**config.mk**
```make
export PLATFORM = ihp-sg13g2
export DESIGN_NAME = pipeline_hazard_ctrl_flat
export DESIGN_NICKNAME = d
export VERILOG_FILES = /design/src/rtl/pipeline_hazard_ctrl_if.sv /design/src/rtl/pipeline_hazard_ctrl.sv /design/src/flat_wrapper.sv
export SDC_FILE = /design/constraint.sdc
export NUM_CORES = 1
export LEC_CHECK = 0
export ABC_AREA = 1
export BUFFER_PORTS_ARGS = -buffer_cell sg13g2_buf_2
export CORE_ASPECT_RATIO = 0.8
export CORE_MARGIN = 24
export CORE_UTILIZATION = 35
export CTS_BUF_LIST = sg13g2_buf_16
export DETAILED_ROUTE_END_ITERATION = 8
export PLACE_DENSITY = 0.65
export RECOVER_POWER = 100
export SETUP_SLACK_MARGIN = 0.5
export SLEW_MARGIN = 20
export SYNTH_ARGS = -nofsm -noshare
export SYNTH_HDL_FRONTEND = slang
export SYNTH_SLANG_ARGS = --single-unit
```
**constraint.sdc**
```tcl
create_clock -name clk -period 3.3 [get_ports clk]
set_input_delay 0.66 -clock clk [delete_from_list [all_inputs] [get_ports clk]]
set_output_delay 0.66 -clock clk [all_outputs]
set_load 0.03 [all_outputs]
```
**src/rtl/pipeline_hazard_ctrl_if.sv**
```systemverilog
// -----------------------------------------------------------------------------
// pipeline_hazard_ctrl_if
//   Bundles the signals exchanged between the RV32 pipeline datapath and the
//   central hazard controller.
//
//   master : the pipeline datapath. It reports ID/EX instruction information
//            and receives the stall/flush/bubble controls and debug counters.
//   slave  : the hazard controller (pipeline_hazard_ctrl).
//
//   Datapath -> controller
//     id_rs1, id_rs2          source registers of the instruction in ID
//     id_uses_rs1/rs2         ID instruction really reads rs1/rs2
//     ex_rd                   destination register of the instruction in EX
//     ex_mem_read             EX instruction is a load
//     ex_redirect             EX resolved a taken branch/jump this cycle
//     ex_div_start            EX instruction is a divide/remainder
//   Controller -> datapath
//     pc_stall, if_id_stall   hold PC / IF-ID
//     if_id_flush             IF/ID loads a NOP
//     id_ex_bubble            ID/EX loads all-zero controls
//     ex_hold                 hold ID/EX contents and the EX operation
//     ex_mem_flush            EX/MEM loads all-zero controls
//     div_done                last EX cycle of a divide, result valid
//     stall_count             saturating count of pc_stall cycles
//     redirect_count          saturating count of accepted redirects
// -----------------------------------------------------------------------------
interface pipeline_hazard_ctrl_if;
    logic [4:0]  id_rs1;
    logic [4:0]  id_rs2;
    logic        id_uses_rs1;
    logic        id_uses_rs2;
    logic [4:0]  ex_rd;
    logic        ex_mem_read;
    logic        ex_redirect;
    logic        ex_div_start;

    logic        pc_stall;
    logic        if_id_stall;
    logic        if_id_flush;
    logic        id_ex_bubble;
    logic        ex_hold;
    logic        ex_mem_flush;
    logic        div_done;
    logic [31:0] stall_count;
    logic [31:0] redirect_count;

    modport master (
        output id_rs1, id_rs2, id_uses_rs1, id_uses_rs2,
               ex_rd, ex_mem_read, ex_redirect, ex_div_start,
        input  pc_stall, if_id_stall, if_id_flush, id_ex_bubble,
               ex_hold, ex_mem_flush, div_done, stall_count, redirect_count
    );

    modport slave (
        input  id_rs1, id_rs2, id_uses_rs1, id_uses_rs2,
               ex_rd, ex_mem_read, ex_redirect, ex_div_start,
        output pc_stall, if_id_stall, if_id_flush, id_ex_bubble,
               ex_hold, ex_mem_flush, div_done, stall_count, redirect_count
    );
endinterface

```
**src/rtl/pipeline_hazard_ctrl.sv**
```systemverilog
// -----------------------------------------------------------------------------
// pipeline_hazard_ctrl
//   Central hazard and sequencing controller for the 5-stage RV32 pipeline.
//   Generates stall/flush/bubble controls for PC, IF/ID, ID/EX and EX/MEM
//   covering load-use hazards, taken branch/jump redirects and multi-cycle
//   divides, and keeps saturating stall/redirect event counters.
//
//   Parameters
//     DIV_CYCLES    total cycles a divide occupies EX (2..64)
//     FLUSH_CYCLES  extra IF/ID flush cycles after a redirect (0..7)
//   Ports
//     clk    rising-edge clock
//     reset  synchronous, active-high reset
//     hz     pipeline_hazard_ctrl_if.slave (datapath status in, controls out)
//
//   Controls are combinational from state, the shared down-counter and the
//   current inputs; only the event counters are registered outputs.
// -----------------------------------------------------------------------------
module pipeline_hazard_ctrl #(
    parameter int DIV_CYCLES   = 8,
    parameter int FLUSH_CYCLES = 1
) (
    input  logic                         clk,
    input  logic                         reset,
    pipeline_hazard_ctrl_if.slave        hz
);

    typedef enum logic [1:0] {
        RUN,
        LOAD_STALL,
        DIV_BUSY,
        REDIRECT
    } state_e;

    // The start cycle already counts as one divide cycle and the final
    // cnt==0 cycle is the div_done cycle, hence the -2.
    localparam logic [5:0] DIV_CNT_INIT   = 6'(DIV_CYCLES - 2);
    localparam logic [5:0] FLUSH_CNT_INIT = (FLUSH_CYCLES == 0) ? 6'd0
                                                                 : 6'(FLUSH_CYCLES - 1);
    localparam logic [31:0] COUNT_MAX     = 32'hFFFF_FFFF;

    state_e      state_q, state_d;
    logic [5:0]  cnt_q, cnt_d;
    logic [31:0] stall_count_q;
    logic [31:0] redirect_count_q;

    logic        load_use;
    logic        redirect_accept;
    logic        pc_stall;
    logic        if_id_stall;
    logic        if_id_flush;
    logic        id_ex_bubble;
    logic        ex_hold;
    logic        ex_mem_flush;
    logic        div_done;

    // x0 is hard-wired to zero, so a load targeting it never creates a hazard.
    assign load_use = hz.ex_mem_read && (hz.ex_rd != 5'd0) &&
                      ((hz.id_uses_rs1 && (hz.id_rs1 == hz.ex_rd)) ||
                       (hz.id_uses_rs2 && (hz.id_rs2 == hz.ex_rd)));

    always_comb begin
        // NOTE: every signal written here gets a default first; a path that
        // leaves one unassigned would infer a latch.
        state_d         = state_q;
        cnt_d           = cnt_q;
        redirect_accept = 1'b0;
        pc_stall        = 1'b0;
        if_id_stall     = 1'b0;
        if_id_flush     = 1'b0;
        id_ex_bubble    = 1'b0;
        ex_hold         = 1'b0;
        ex_mem_flush    = 1'b0;
        div_done        = 1'b0;

        if (reset) begin
            // Keep the pipeline registers loading NOPs while reset is held.
            if_id_flush  = 1'b1;
            id_ex_bubble = 1'b1;
            ex_mem_flush = 1'b1;
        end else begin
            unique case (state_q)
                RUN: begin
                    // Priority: redirect, then divide, then load-use. The
                    // younger instructions are wrong-path after a redirect,
                    // so their hazards are irrelevant.
                    if (hz.ex_redirect) begin
                        if_id_flush     = 1'b1;
                        id_ex_bubble    = 1'b1;
                        redirect_accept = 1'b1;
                        if (FLUSH_CYCLES != 0) begin
                            state_d = REDIRECT;
                            cnt_d   = FLUSH_CNT_INIT;
                        end
                    end else if (hz.ex_div_start) begin
                        pc_stall     = 1'b1;
                        if_id_stall  = 1'b1;
                        ex_hold      = 1'b1;
                        ex_mem_flush = 1'b1;
                        state_d      = DIV_BUSY;
                        cnt_d        = DIV_CNT_INIT;
                    end else if (load_use) begin
                        pc_stall     = 1'b1;
                        if_id_stall  = 1'b1;
                        id_ex_bubble = 1'b1;
                        state_d      = LOAD_STALL;
                    end
                end

                LOAD_STALL: begin
                    // The load has moved to MEM; forwarding covers the use.
                    state_d = RUN;
                end

                DIV_BUSY: begin
                    if (cnt_q != 6'd0) begin
                        pc_stall     = 1'b1;
                        if_id_stall  = 1'b1;
                        ex_hold      = 1'b1;
                        ex_mem_flush = 1'b1;
                        cnt_d        = cnt_q - 6'd1;
                    end else begin
                        // Result leaves EX this cycle; the pipeline advances
                        // so a following divide can start next cycle.
                        div_done = 1'b1;
                        state_d  = RUN;
                    end
                end

                REDIRECT: begin
                    // Covers instruction-RAM latency: wrong-path fetches
                    // still arriving are squashed.
                    if_id_flush  = 1'b1;
                    id_ex_bubble = 1'b1;
                    if (cnt_q == 6'd0) begin
                        state_d = RUN;
                    end else begin
                        cnt_d = cnt_q - 6'd1;
                    end
                end
            endcase
        end
    end

    always_ff @(posedge clk) begin
        // NOTE: state registers use non-blocking assignments so every flop
        // samples values from before this edge, independent of block order.
        if (reset) begin
            state_q          <= RUN;
            cnt_q            <= 6'd0;
            stall_count_q    <= 32'd0;
            redirect_count_q <= 32'd0;
        end else begin
            state_q <= state_d;
            cnt_q   <= cnt_d;
            if (pc_stall && (stall_count_q != COUNT_MAX)) begin
                stall_count_q <= stall_count_q + 32'd1;
            end
            if (redirect_accept && (redirect_count_q != COUNT_MAX)) begin
                redirect_count_q <= redirect_count_q + 32'd1;
            end
        end
    end

    assign hz.pc_stall       = pc_stall;
    assign hz.if_id_stall    = if_id_stall;
    assign hz.if_id_flush    = if_id_flush;
    assign hz.id_ex_bubble   = id_ex_bubble;
    assign hz.ex_hold        = ex_hold;
    assign hz.ex_mem_flush   = ex_mem_flush;
    assign hz.div_done       = div_done;
    assign hz.stall_count    = stall_count_q;
    assign hz.redirect_count = redirect_count_q;

endmodule
```
**src/flat_wrapper.sv**
```systemverilog
// flat-port wrapper written by rule: the top's interface ports become plain ports
module pipeline_hazard_ctrl_flat 
#(
    parameter int DIV_CYCLES   = 8,
    parameter int FLUSH_CYCLES = 1
)
  (clk, reset, hz_id_rs1, hz_id_rs2, hz_id_uses_rs1, hz_id_uses_rs2, hz_ex_rd, hz_ex_mem_read, hz_ex_redirect, hz_ex_div_start, hz_pc_stall, hz_if_id_stall, hz_if_id_flush, hz_id_ex_bubble, hz_ex_hold, hz_ex_mem_flush, hz_div_done, hz_stall_count, hz_redirect_count);
  pipeline_hazard_ctrl_if hz_i ();
  input  logic clk;
  input  logic reset;
  input wire logic [$bits(hz_i.id_rs1)-1:0] hz_id_rs1;
  input wire logic [$bits(hz_i.id_rs2)-1:0] hz_id_rs2;
  input wire logic [$bits(hz_i.id_uses_rs1)-1:0] hz_id_uses_rs1;
  input wire logic [$bits(hz_i.id_uses_rs2)-1:0] hz_id_uses_rs2;
  input wire logic [$bits(hz_i.ex_rd)-1:0] hz_ex_rd;
  input wire logic [$bits(hz_i.ex_mem_read)-1:0] hz_ex_mem_read;
  input wire logic [$bits(hz_i.ex_redirect)-1:0] hz_ex_redirect;
  input wire logic [$bits(hz_i.ex_div_start)-1:0] hz_ex_div_start;
  output wire logic [$bits(hz_i.pc_stall)-1:0] hz_pc_stall;
  output wire logic [$bits(hz_i.if_id_stall)-1:0] hz_if_id_stall;
  output wire logic [$bits(hz_i.if_id_flush)-1:0] hz_if_id_flush;
  output wire logic [$bits(hz_i.id_ex_bubble)-1:0] hz_id_ex_bubble;
  output wire logic [$bits(hz_i.ex_hold)-1:0] hz_ex_hold;
  output wire logic [$bits(hz_i.ex_mem_flush)-1:0] hz_ex_mem_flush;
  output wire logic [$bits(hz_i.div_done)-1:0] hz_div_done;
  output wire logic [$bits(hz_i.stall_count)-1:0] hz_stall_count;
  output wire logic [$bits(hz_i.redirect_count)-1:0] hz_redirect_count;
  assign hz_i.id_rs1 = hz_id_rs1;
  assign hz_i.id_rs2 = hz_id_rs2;
  assign hz_i.id_uses_rs1 = hz_id_uses_rs1;
  assign hz_i.id_uses_rs2 = hz_id_uses_rs2;
  assign hz_i.ex_rd = hz_ex_rd;
  assign hz_i.ex_mem_read = hz_ex_mem_read;
  assign hz_i.ex_redirect = hz_ex_redirect;
  assign hz_i.ex_div_start = hz_ex_div_start;
  assign hz_pc_stall = hz_i.pc_stall;
  assign hz_if_id_stall = hz_i.if_id_stall;
  assign hz_if_id_flush = hz_i.if_id_flush;
  assign hz_id_ex_bubble = hz_i.id_ex_bubble;
  assign hz_ex_hold = hz_i.ex_hold;
  assign hz_ex_mem_flush = hz_i.ex_mem_flush;
  assign hz_div_done = hz_i.div_done;
  assign hz_stall_count = hz_i.stall_count;
  assign hz_redirect_count = hz_i.redirect_count;
  pipeline_hazard_ctrl #(.DIV_CYCLES(DIV_CYCLES), .FLUSH_CYCLES(FLUSH_CYCLES)) u_core (.clk(clk), .reset(reset), .hz(hz_i));
endmodule
```
==> results of run 1 <==
-- Yosys cell counts --
library cell and count:
a221oi_1 9, inv_4 1, and4_1 1, o21ai_1 43, nand3_1 33, tiehi 1, a21oi_2 1, buf_8 4
xor2_1 5, nand4_1 11, nor3_2 5, nor2_2 1, buf_1 12, nand2_2 6, a22oi_1 4, and3_1 3
dfrbpq_1 72, inv_1 71, xnor2_1 17, buf_16 1, nand2_1 66, a21oi_1 43, nor4_1 4, nor2b_1 6
nor2_1 49, nand2b_1 9, nor3_1 16, and2_1 3
-- per-stage QoR --
step / cells / instance area [um^2] / util / total power, W / hold slack, ns
2_1_floorplan: 568 / 7780 / - / 0.00158 / 0.262
3_3_place_gp: 665 / 8550 / 0.426 / 0.00164 / 0.279
3_5_place_dp: 665 / 8550 / 0.426 / 0.00165 / 0.279
4_1_cts: 710 / 9510 / 0.474 / 0.00271 / 0.286
5_1_grt: 736 / 9710 / 0.484 / 0.00286 / 0.298
6_report: 736 / 9710 / 0.484 / 0.00274 / 0.281
-- area by class of cell --
| cell class | instances | area (um^2) |
|---|---|---|
| fillers | 1236 | 10400 |
| flip-flops and latches | 72 | 3530 |
| multi-input cells | 335 | 3130 |
| repair buffers | 160 | 1300 |
| clock buffers | 17 | 771 |
| tie cells | 72 | 523 |
| inverters | 72 | 399 |
| clock inverters | 8 | 43.5 |
-- registers in the layout, summed over array words and instances (netlist names) --
signal,flops
u_core.state_q,2
u_core.hz.redirect_count,32
u_core.hz.stall_count,32
u_core.cnt_q,6
-- placed cells by master, fill, tap and decap left out, types with 2 or more instances in the layout --
| cell | synthesis | layout |
|---|---|---|
| buf_1 | 12 | 127 |
| inv_1 | 71 | 78 |
| tiehi | 1 | 72 |
| dfrbpq_1 | 72 | 69 |
| nand2_1 | 66 | 64 |
| nor2_1 | 49 | 45 |
| o21ai_1 | 43 | 43 |
| a21oi_1 | 43 | 42 |
| nand3_1 | 33 | 33 |
| buf_2 | 0 | 26 |
| xnor2_1 | 17 | 17 |
| buf_16 | 1 | 17 |
| nor3_1 | 16 | 16 |
| nand4_1 | 11 | 11 |
| nand2b_1 | 9 | 9 |
| a221oi_1 | 9 | 9 |
| nand2_2 | 6 | 8 |
| nor2b_1 | 6 | 6 |
| xor2_1 | 5 | 5 |
| nor2_2 | 1 | 5 |
| nor3_2 | 5 | 5 |
| buf_8 | 4 | 5 |
| a22oi_1 | 4 | 4 |
| nor4_1 | 4 | 4 |
| and3_1 | 3 | 3 |
| and2_1 | 3 | 3 |
| dfrbpq_2 | 0 | 3 |
| a21oi_2 | 1 | 2 |
| buf_4 | 0 | 2 |
-- path summary, 6_finish.rpt --
kind,startpoint,endpoint,slack [ns],cells past startpoint
setup reg to reg,u_core.hz.stall_count[0],u_core.hz.stall_count[23],0.40,25
hold / removal,u_core.cnt_q[5],u_core.cnt_q[5],0.28,1
setup / recovery,u_core.hz.stall_count[0],u_core.hz.stall_count[23],0.40,25
hold reg to reg,u_core.cnt_q[5],u_core.cnt_q[5],0.28,1
-- power by group through the flow --
stage                     Combinational [W]  Sequential, W  Clock [W]
final                              0.000412        0.00128    0.00105
after global routing               0.000465        0.00128    0.00111
after CTS                          0.000360        0.00128    0.00107
after detailed placement           0.000357        0.00129          0
after global placement             0.000351        0.00129          0
after floorplan                    0.000280        0.00130          0
-- routing by layer --
metal | vias up | global-route usage | part of all wire
Metal1 | 2097 | - | -
Metal2 | 1753 | 0.143 | 0.55
Metal3 | 84 | 0.0900 | 0.42
Metal4 | 4 | 0.000597 | 0.030
Metal5 | - | 0 | 0.00032
-- kinds of logic after synthesis --
kind of cell / after synthesis / share of synthesized area
AOI/OAI and AO/OA: 100 / 0.133
xor gates and xnor gates: 22 / 0.0440
buffers and inverters: 89 / 0.0859
DFF: 72 / 0.486
other: 1 / 0.000999
and+or+nand+nor: 213 / 0.250
-- repair_timing --
item / in CTS / in global routing
endpoints found under the setup margin: 31 / 36
pin swaps: 6 / 16
gates resized for setup: 0 / 34
setup buffers: 20 / 26
==> flow_summary.json, run 1 <==
{
  "p_seq_frac": 0.466,
  "insertion_delay_ns": 0.22,
  "worstPathMaxFanout": 4,
  "area_growth_pct": 33.6,
  "tapcell.inserted": 0,
  "fin_setup_tns_ns": 0,
  "cts_inserted_buffers": 17,
  "grt_max_degree": 17,
  "yosysTopAreaCell": "dfrbpq_1",
  "ys_warn_count": 1,
  "combPwrFrac": 0.150,
  "drt_iter0_drc": 206,
  "drv_slew": 0,
  "power_density_mw_per_mm2": 283,
  "critical_path_class": "flop to flop",
  "place_ws_ns": 0.0861,
  "status": "complete, but fails checks",
  "core_area_mm2": 0.0201,
  "rows": 33,
  "cp-end-kind": "flop",
  "rsz0062_at_grt": "yes",
  "critPathArrivalTime_ns": 2.98,
  "ys_types": 28,
  "path_clk_slew_ns": 0.02,
  "dp_hpwl_um": 12100,
  "swShare": 0.217,
  "syn_area_mm2": 0.00726,
  "drv_fanout": 1,
  "path_delay_family": "simple AND/OR/NAND/NOR gates",
  "wl_metal4_um": 473,
  "skew_ns": 0.0112,
  "max_stage_delay_ns": 0.23,
  "vias_per_cell": 5.35,
  "ant_nets": 0,
  "violations": "max-fanout violations",
  "max_cap_viol_count": 0,
  "gp_congestion": 0.500,
  "synth_seq_area_share": 0.486,
  "fin_crit_ns": 2.90,
  "crit_slowest_cell": "nor3_1",
  "worstPathRequired_ns": 3.38,
  "start_util": 0.362,
  "cts_root_buf": "buf_16",
  "clock-sinks": 72,
  "cts_buffer_depth": 2,
  "drive_gt1_frac": 0.102,
  "synth_top_cell_area_share": 0.486,
  "grt_pass1_wl_um": 24500,
  "setup_viol": 0,
  "grt_pass1_vias": 3858,
  "tightest_slew_ns": 0.377,
  "p_switching_w": 0.000595,
  "portBuffers": 92,
  "ys_seq_elements": 72,
  "finalNetCount": 752,
  "p_int_w": 0.00215,
  "hold_viol_final": 0,
  "antenna_cells": 0,
  "postSynthCellCount": 497,
  "grt-ovfl-total": 0,
  "peakVddDrop_uv": 4600,
  "worst_slack_ns": 0.399,
  "synth.avg_cell_area_um2": 14.6,
  "remaining_drc_errors": 0,
  "power.leakage_nw": 685,
  "synthTopCellsByArea": "dfrbpq_1 49%, nand2_1 6.6%, a21oi_1 5.4%",
  "dr.pass1.iters": 4,
  "dr_total_vias": 3938,
  "post-route-period-util": 0.879,
  "slew_headroom": 0.850,
  "routed_wl_um": 15900,
  "clock_power_share": 0.383,
  "crit_path_start_kind": "flop",
  "antenna_found_initial": 0,
  "grt.total_usage": 0.0568,
  "dieWidth_um": 209,
  "drt-wirelength-per-cell_um": 21.6,
  "pin_count": 93,
  "path_buf_inv": 12,
  "die_area_mm2": 0.0370,
  "dr_wl_metal3_um": 6700,
  "cts_tree": "done",
  "wl_metal2_um": 8690,
  "die_y_um": 177,
  "cts_max_level": 4,
  "cts-hold-fix-buffers": 0,
  "critPathMostFrequentCell": "buf_1",
  "hold_class": "flop to flop",
  "fmax_mhz": 345
}
(Power assumes the default switching activity.)
==> run 2: changes to the inputs <==
--- a/config.mk
+++ b/config.mk
@@ -10,7 +10,6 @@
 export CORE_ASPECT_RATIO = 0.8
 export CORE_MARGIN = 24
 export CORE_UTILIZATION = 35
-export CTS_BUF_LIST = sg13g2_buf_16
 export DETAILED_ROUTE_END_ITERATION = 8
 export PLACE_DENSITY = 0.65
 export RECOVER_POWER = 100
==> run 2 against run 1 <==
Effect of this change:
- the flow still finishes with violations (max-fanout violations)
- final area down 0.22%
- core utilization down 0.11 points
- combinational power about the same
- critical path type unchanged
- largest power group unchanged
==> flow_summary.json, run 2 (synthesis gave the netlist of run 1 again) <==
{
  "status": "complete, but fails checks",
  "violations": "max-fanout violations",
  "cts_inserted_buffers": 17,
  "peakVddDrop_uv": 4630,
  "worstReg2RegStart": "u_core.hz.stall_count[0]",
  "worstPathMaxFanout": 4,
  "skew_ns": 0.0105,
  "power_density_mw_per_mm2": 281,
  "rr_worst_depth": 25,
  "cts_root_buf": "buf_8",
  "placed_area_mm2": 0.00855,
  "tapcell.inserted": 0,
  "rr_endpoint": "u_core.hz.stall_count[23]",
  "area_growth_pct": 33.3,
  "max_cap_viol_count": 0,
  "rsz0062_at_grt": "yes",
  "grt.total_usage": 0.0570,
  "clock-sinks": 72,
  "power.leakage_nw": 685,
  "fmax_mhz": 343,
  "clock_power_share": 0.379,
  "start_util": 0.362,
  "critPathArrivalTime_ns": 3.08,
  "drt_iter0_drc": 215,
  "rows": 33,
  "portBuffers": 92,
  "antenna_cells": 0,
  "grt_max_degree": 17,
  "remaining_drc_errors": 0,
  "slew_headroom": 0.850,
  "max_stage_delay_ns": 0.23,
  "tightest_slew_ns": 0.376,
  "grt-ovfl-total": 0,
  "grt_pass1_wl_um": 24500,
  "hp-start": "u_core.cnt_q[5]",
  "drv_slew": 0,
  "fin_setup_tns_ns": 0,
  "p_switching_w": 0.000595,
  "rrSetupSlack_ns": 0.38,
  "layout_commonest_cell": "buf_1",
  "dr.pass1.iters": 4,
  "setup_viol": 0,
  "drive_gt1_frac": 0.102,
  "hold_class": "flop to flop",
  "critPathMostFrequentCell": "buf_1",
  "dr_total_vias": 3928,
  "fin_crit_ns": 2.92,
  "combPwrFrac": 0.151,
  "final_cell_area_mm2": 0.00968,
  "cts_max_level": 4,
  "cts_buffer_depth": 2,
  "gp_congestion": 0.500,
  "post-route-period-util": 0.885,
  "ant_nets": 0,
  "worstPathRequired_ns": 3.46,
  "swShare": 0.218,
  "routed_wl_um": 15900,
  "finalNetCount": 752,
  "dp_hpwl_um": 12100,
  "fillCellCount": 1239,
  "path_clk_slew_ns": 0.03,
  "cts-hold-fix-buffers": 0,
  "p_seq_frac": 0.469,
  "dieWidth_um": 209,
  "cts_tree": "done",
  "crit_path_start_kind": "flop",
  "crit_slowest_cell": "nor3_1",
  "p_int_w": 0.00213,
  "drv_fanout": 1,
  "hold_depth": 1,
  "grt_pass1_vias": 3857,
  "cp-end-kind": "flop",
  "core_area_mm2": 0.0201,
  "vias_per_cell": 5.34,
  "critical_path_class": "flop to flop",
  "layout_common_cells": "127 x buf_1, 78 x inv_1, 72 x tiehi",
  "insertion_delay_ns": 0.30,
  "hold_viol_final": 0,
  "die_area_mm2": 0.0370,
  "min_to": "u_core.cnt_q[5]",
  "antenna_found_initial": 0,
  "drt-wirelength-per-cell_um": 21.6,
  "pin_count": 93,
  "die_y_um": 177
}
## run 2: layer usage
layer | global-route usage | routed length (um) | vias to the layer above
Metal1 | - | - | 2100
Metal2 | 0.143 | 8850 | 1757
Metal3 | 0.0906 | 6750 | 71
Metal4 | 0.000597 | 311 | 0
Metal5 | 0 | 0 | -
## run 2: per-stage QoR
| stage | setup slack (ns) | total power [W] | instances | utilization | hold WS [ns] |
|---|---|---|---|---|---|
| final | 0.381 | 0.00272 | 736 | 0.483 | 0.282 |
| after global routing | 0.0986 | 0.00284 | 736 | 0.483 | 0.299 |
| after CTS | 0.509 | 0.00270 | 710 | 0.473 | 0.287 |
| after detailed placement | 0.0861 | 0.00165 | 665 | 0.426 | 0.279 |
| after global placement | 0.256 | 0.00164 | 665 | 0.426 | 0.279 |
| after floorplan | 0.604 | 0.00158 | 568 | - | 0.262 |
## run 2: layout make-up
| class | count | area (um^2) | share of cell area |
|---|---|---|---|
| inverters | 72 | 399 | 0.0412 |
| repair buffers | 160 | 1300 | 0.135 |
| clock inverters | 8 | 43.5 | 0.00450 |
| tie cells | 72 | 523 | 0.0540 |
| multi-input cells | 335 | 3130 | 0.323 |
| flip-flops and latches | 72 | 3530 | 0.365 |
| clock buffers | 17 | 749 | 0.0774 |
## run 2: worst max-delay path, delay by kind of cell (launching register included)
| family | cells | cell delay, ns |
|---|---|---|
| simple gates | 11 | 1.57 |
| buf+inv | 12 | 0.85 |
| flops | 1 | 0.19 |
| xor+xnor | 1 | 0.11 |
| compound gates | 1 | 0.06 |
## run 2: worst max-delay path by stage
stage / cells past startpoint / from / endpoint / slack, ns
2_1_floorplan: 18 / u_core.hz.stall_count[0] / u_core.hz.stall_count[0] / 0.60
3_3_place_gp: 18 / u_core.hz.stall_count[0] / u_core.hz.stall_count[3] / 0.26
3_5_place_dp: 18 / u_core.hz.stall_count[0] / u_core.hz.stall_count[7] / 0.09
4_1_cts: 25 / u_core.hz.stall_count[0] / u_core.hz.stall_count[23] / 0.51
5_1_grt: 25 / u_core.hz.stall_count[1] / u_core.hz.stall_count[23] / 0.1
6_report: 25 / u_core.hz.stall_count[0] / u_core.hz.stall_count[23] / 0.38
## run 2: what timing repair did
action | 4_1_cts | 5_1_grt
endpoints found under the hold margin | 0 | 0
pin swaps | 6 | 16
resized for setup | 0 | 34
setup endpoints to repair | 31 | 36
setup buffers | 20 | 26
## run 2: power groups by stage
stage	combinational, W	sequential, W	clock (W)
floorplan	0.000280	0.00130	0
global placement	0.000351	0.00129	0
detailed placement	0.000357	0.00129	0
CTS	0.000360	0.00128	0.00106
global route	0.000465	0.00128	0.00109
finish	0.000412	0.00128	0.00103
==> run 3: changes to the inputs <==
--- a/config.mk
+++ b/config.mk
@@ -7,11 +7,13 @@
 export LEC_CHECK = 0
 export ABC_AREA = 1
 export BUFFER_PORTS_ARGS = -buffer_cell sg13g2_buf_2
+export CELL_PAD_IN_SITES_DETAIL_PLACEMENT = 0
+export CELL_PAD_IN_SITES_GLOBAL_PLACEMENT = 1
 export CORE_ASPECT_RATIO = 0.8
 export CORE_MARGIN = 24
 export CORE_UTILIZATION = 35
 export DETAILED_ROUTE_END_ITERATION = 8
-export PLACE_DENSITY = 0.65
+export PLACE_DENSITY = 0.79
 export RECOVER_POWER = 100
 export SETUP_SLACK_MARGIN = 0.5
 export SLEW_MARGIN = 20
==> run 3 against run 2 <==
Effect of this change:
- the run still ends with max-fanout violations unresolved
- register-to-register slack gained 0.12 ns
- first-iteration DRC count is 35% lower
- sequential power is essentially flat
- cell count down 2.7%
- count of clock-buffer cells in the layout stayed put
- hold slack better by 0.0094 ns
- clock power hardly changed
- wire length decreased by 2.4%
- combinational power decreased by 13%
- highest routed layer unchanged
==> flow_summary.json, run 3 (synthesis gave the netlist of run 1 again) <==
{
  "status": "complete, but fails checks",
  "violations": "max-fanout violations",
  "setup_viol": 0,
  "grt_util_metal2": 0.142,
  "cts-hold-fix-buffers": 0,
  "skew_ns": 0.00517,
  "worstPathMaxFanout": 8,
  "slew_headroom": 0.857,
  "hold_slack_ns": 0.291,
  "cts_inserted_buffers": 17,
  "antenna_found_initial": 0,
  "max_cap_viol_count": 0,
  "fmax_mhz": 357,
  "dr.pass1.iters": 4,
  "dp_hpwl_um": 12200,
  "drive_gt1_frac": 0.0810,
  "routed_wl_um": 15500,
  "dp.cells": 664,
  "cts_root_buf": "buf_8",
  "dr_total_vias": 3839,
  "dieWidth_um": 209,
  "rrSetupSlack_ns": 0.50,
  "critical_path_class": "flop to flop",
  "min_to": "u_core.cnt_q[5]",
  "drt-wirelength-per-cell_um": 21.7,
  "area_growth_pct": 29.5,
  "worst_slack_ns": 0.497,
  "start_util": 0.362,
  "layout_common_cells": "116 x buf_1, 79 x inv_1, 72 x tiehi",
  "clock-sinks": 72,
  "ant_nets": 0,
  "grt_util_metal4": 0,
  "crit_path_start_kind": "flop",
  "path_clk_slew_ns": 0.03,
  "cp-end-kind": "flop",
  "layout_commonest_cell": "buf_1",
  "grt_max_degree": 17,
  "busiest_layer": "Metal2",
  "drv_fanout": 1,
  "antenna_cells": 0,
  "post-route-period-util": 0.849,
  "grt.total_usage": 0.0575,
  "cts_buffer_depth": 2,
  "placed_area_mm2": 0.00854,
  "pin_count": 93,
  "tapcell.inserted": 0,
  "drt_iter0_drc": 140,
  "tightest_slew_ns": 0.359,
  "power.leakage_nw": 699,
  "worstReg2RegStart": "u_core.hz.stall_count[1]",
  "power_density_mw_per_mm2": 285,
  "finalNetCount": 732,
  "remaining_drc_errors": 0,
  "critPathArrivalTime_ns": 2.96,
  "grt-ovfl-total": 0,
  "core_area_mm2": 0.0201,
  "gp_congestion": 0.502,
  "rows": 33,
  "rr_worst_depth": 19,
  "die_y_um": 177,
  "hold_depth": 1,
  "drv_slew": 0,
  "vias_per_cell": 5.36,
  "hold_viol_final": 0,
  "fin_setup_tns_ns": 0,
  "cts_max_level": 4,
  "final_cell_area_mm2": 0.00940,
  "peakVddDrop_uv": 6140,
  "cts_tree": "done",
  "hold_class": "flop to flop",
  "place_ws_ns": 0.130,
  "grt_use_metal3": 0.0933,
  "grt_pass1_wl_um": 24700,
  "grt_pass1_vias": 3916,
  "fillCellCount": 1252,
  "final_cell_count_no_fill": 716,
  "insertion_delay_ns": 0.29,
  "rsz0062_at_grt": "no",
  "portBuffers": 92,
  "die_area_mm2": 0.0370,
  "worstPathRequired_ns": 3.46,
  "fin_crit_ns": 2.80,
  "hp-start": "u_core.cnt_q[5]",
  "rr_endpoint": "u_core.hz.stall_count[8]"
}
[run 3: metrics by stage]
stage	total power [W]	utilization
after floorplan	0.00158	-
after global placement	0.00164	0.426
after detailed placement	0.00165	0.426
after CTS	0.00270	0.471
after global routing	0.00279	0.469
final	0.00268	0.469
[run 3: worst max-delay path by stage]
stage / end / slack (ns) / cells past startpoint / startpoint
floorplan: u_core.hz.stall_count[0] / 0.60 / 18 / u_core.hz.stall_count[0]
detailed placement: u_core.hz.stall_count[8] / 0.13 / 18 / u_core.hz.stall_count[0]
global placement: u_core.hz.stall_count[7] / 0.33 / 18 / u_core.hz.stall_count[0]
finish: u_core.hz.stall_count[8] / 0.50 / 19 / u_core.hz.stall_count[1]
global route: u_core.hz.stall_count[8] / 0.22 / 19 / u_core.hz.stall_count[1]
CTS: u_core.hz.stall_count[8] / 0.50 / 18 / u_core.hz.stall_count[0]
[run 3: timing repair]
| item | in CTS | in global routing |
|---|---|---|
| cloned | 0 | 0 |
| resized for setup | 0 | 9 |
| setup endpoints to repair | 32 | 41 |
| pin swaps | 5 | 10 |
| setup buffers | 15 | 12 |
[run 3: per-layer routing]
layer	share of wire	wire (um)	vias to the layer above
Metal5	0	0	-
Metal1	-	-	2060
Metal2	0.54	8360	1727
Metal4	0.013	202	0
Metal3	0.45	6970	52
[run 3: critical path, stage by stage (launching register included)]
cell,delay (ns)
dfrbpq_1,0.22
nand2_2,0.09
nor3_2,0.11
nand4_1,0.13
nor3_1,0.17
nand4_1,0.17
nor3_1,0.17
nand4_1,0.17
nor3_1,0.23
nand4_1,0.14
buf_2,0.12
nor3_2,0.11
nand2_2,0.10
nor2_2,0.07
nand3_1,0.15
nand2_2,0.10
buf_1,0.16
buf_2,0.15
nand3_1,0.08
o21ai_1,0.05
[run 3: power by group]
| group | total [W] | switching [W] | internal (W) |
|---|---|---|---|
| sequential | 0.00128 | 0.0000275 | 0.00125 |
| clock | 0.00104 | 0.000307 | 0.000731 |
| combinational | 0.000357 | 0.000256 | 0.000101 |
| total | 0.00268 | 0.000591 | 0.00209 |
[run 3: cell type report]
| type | instances | area (um^2) | area share |
|---|---|---|---|
| clock buffers | 17 | 749 | 0.0797 |
| inverters | 72 | 397 | 0.0423 |
| clock inverters | 8 | 43.5 | 0.00463 |
| flip-flops and latches | 72 | 3530 | 0.375 |
| multi-input cells | 335 | 3100 | 0.330 |
| repair buffers | 140 | 1060 | 0.113 |
| tie cells | 72 | 523 | 0.0556 |
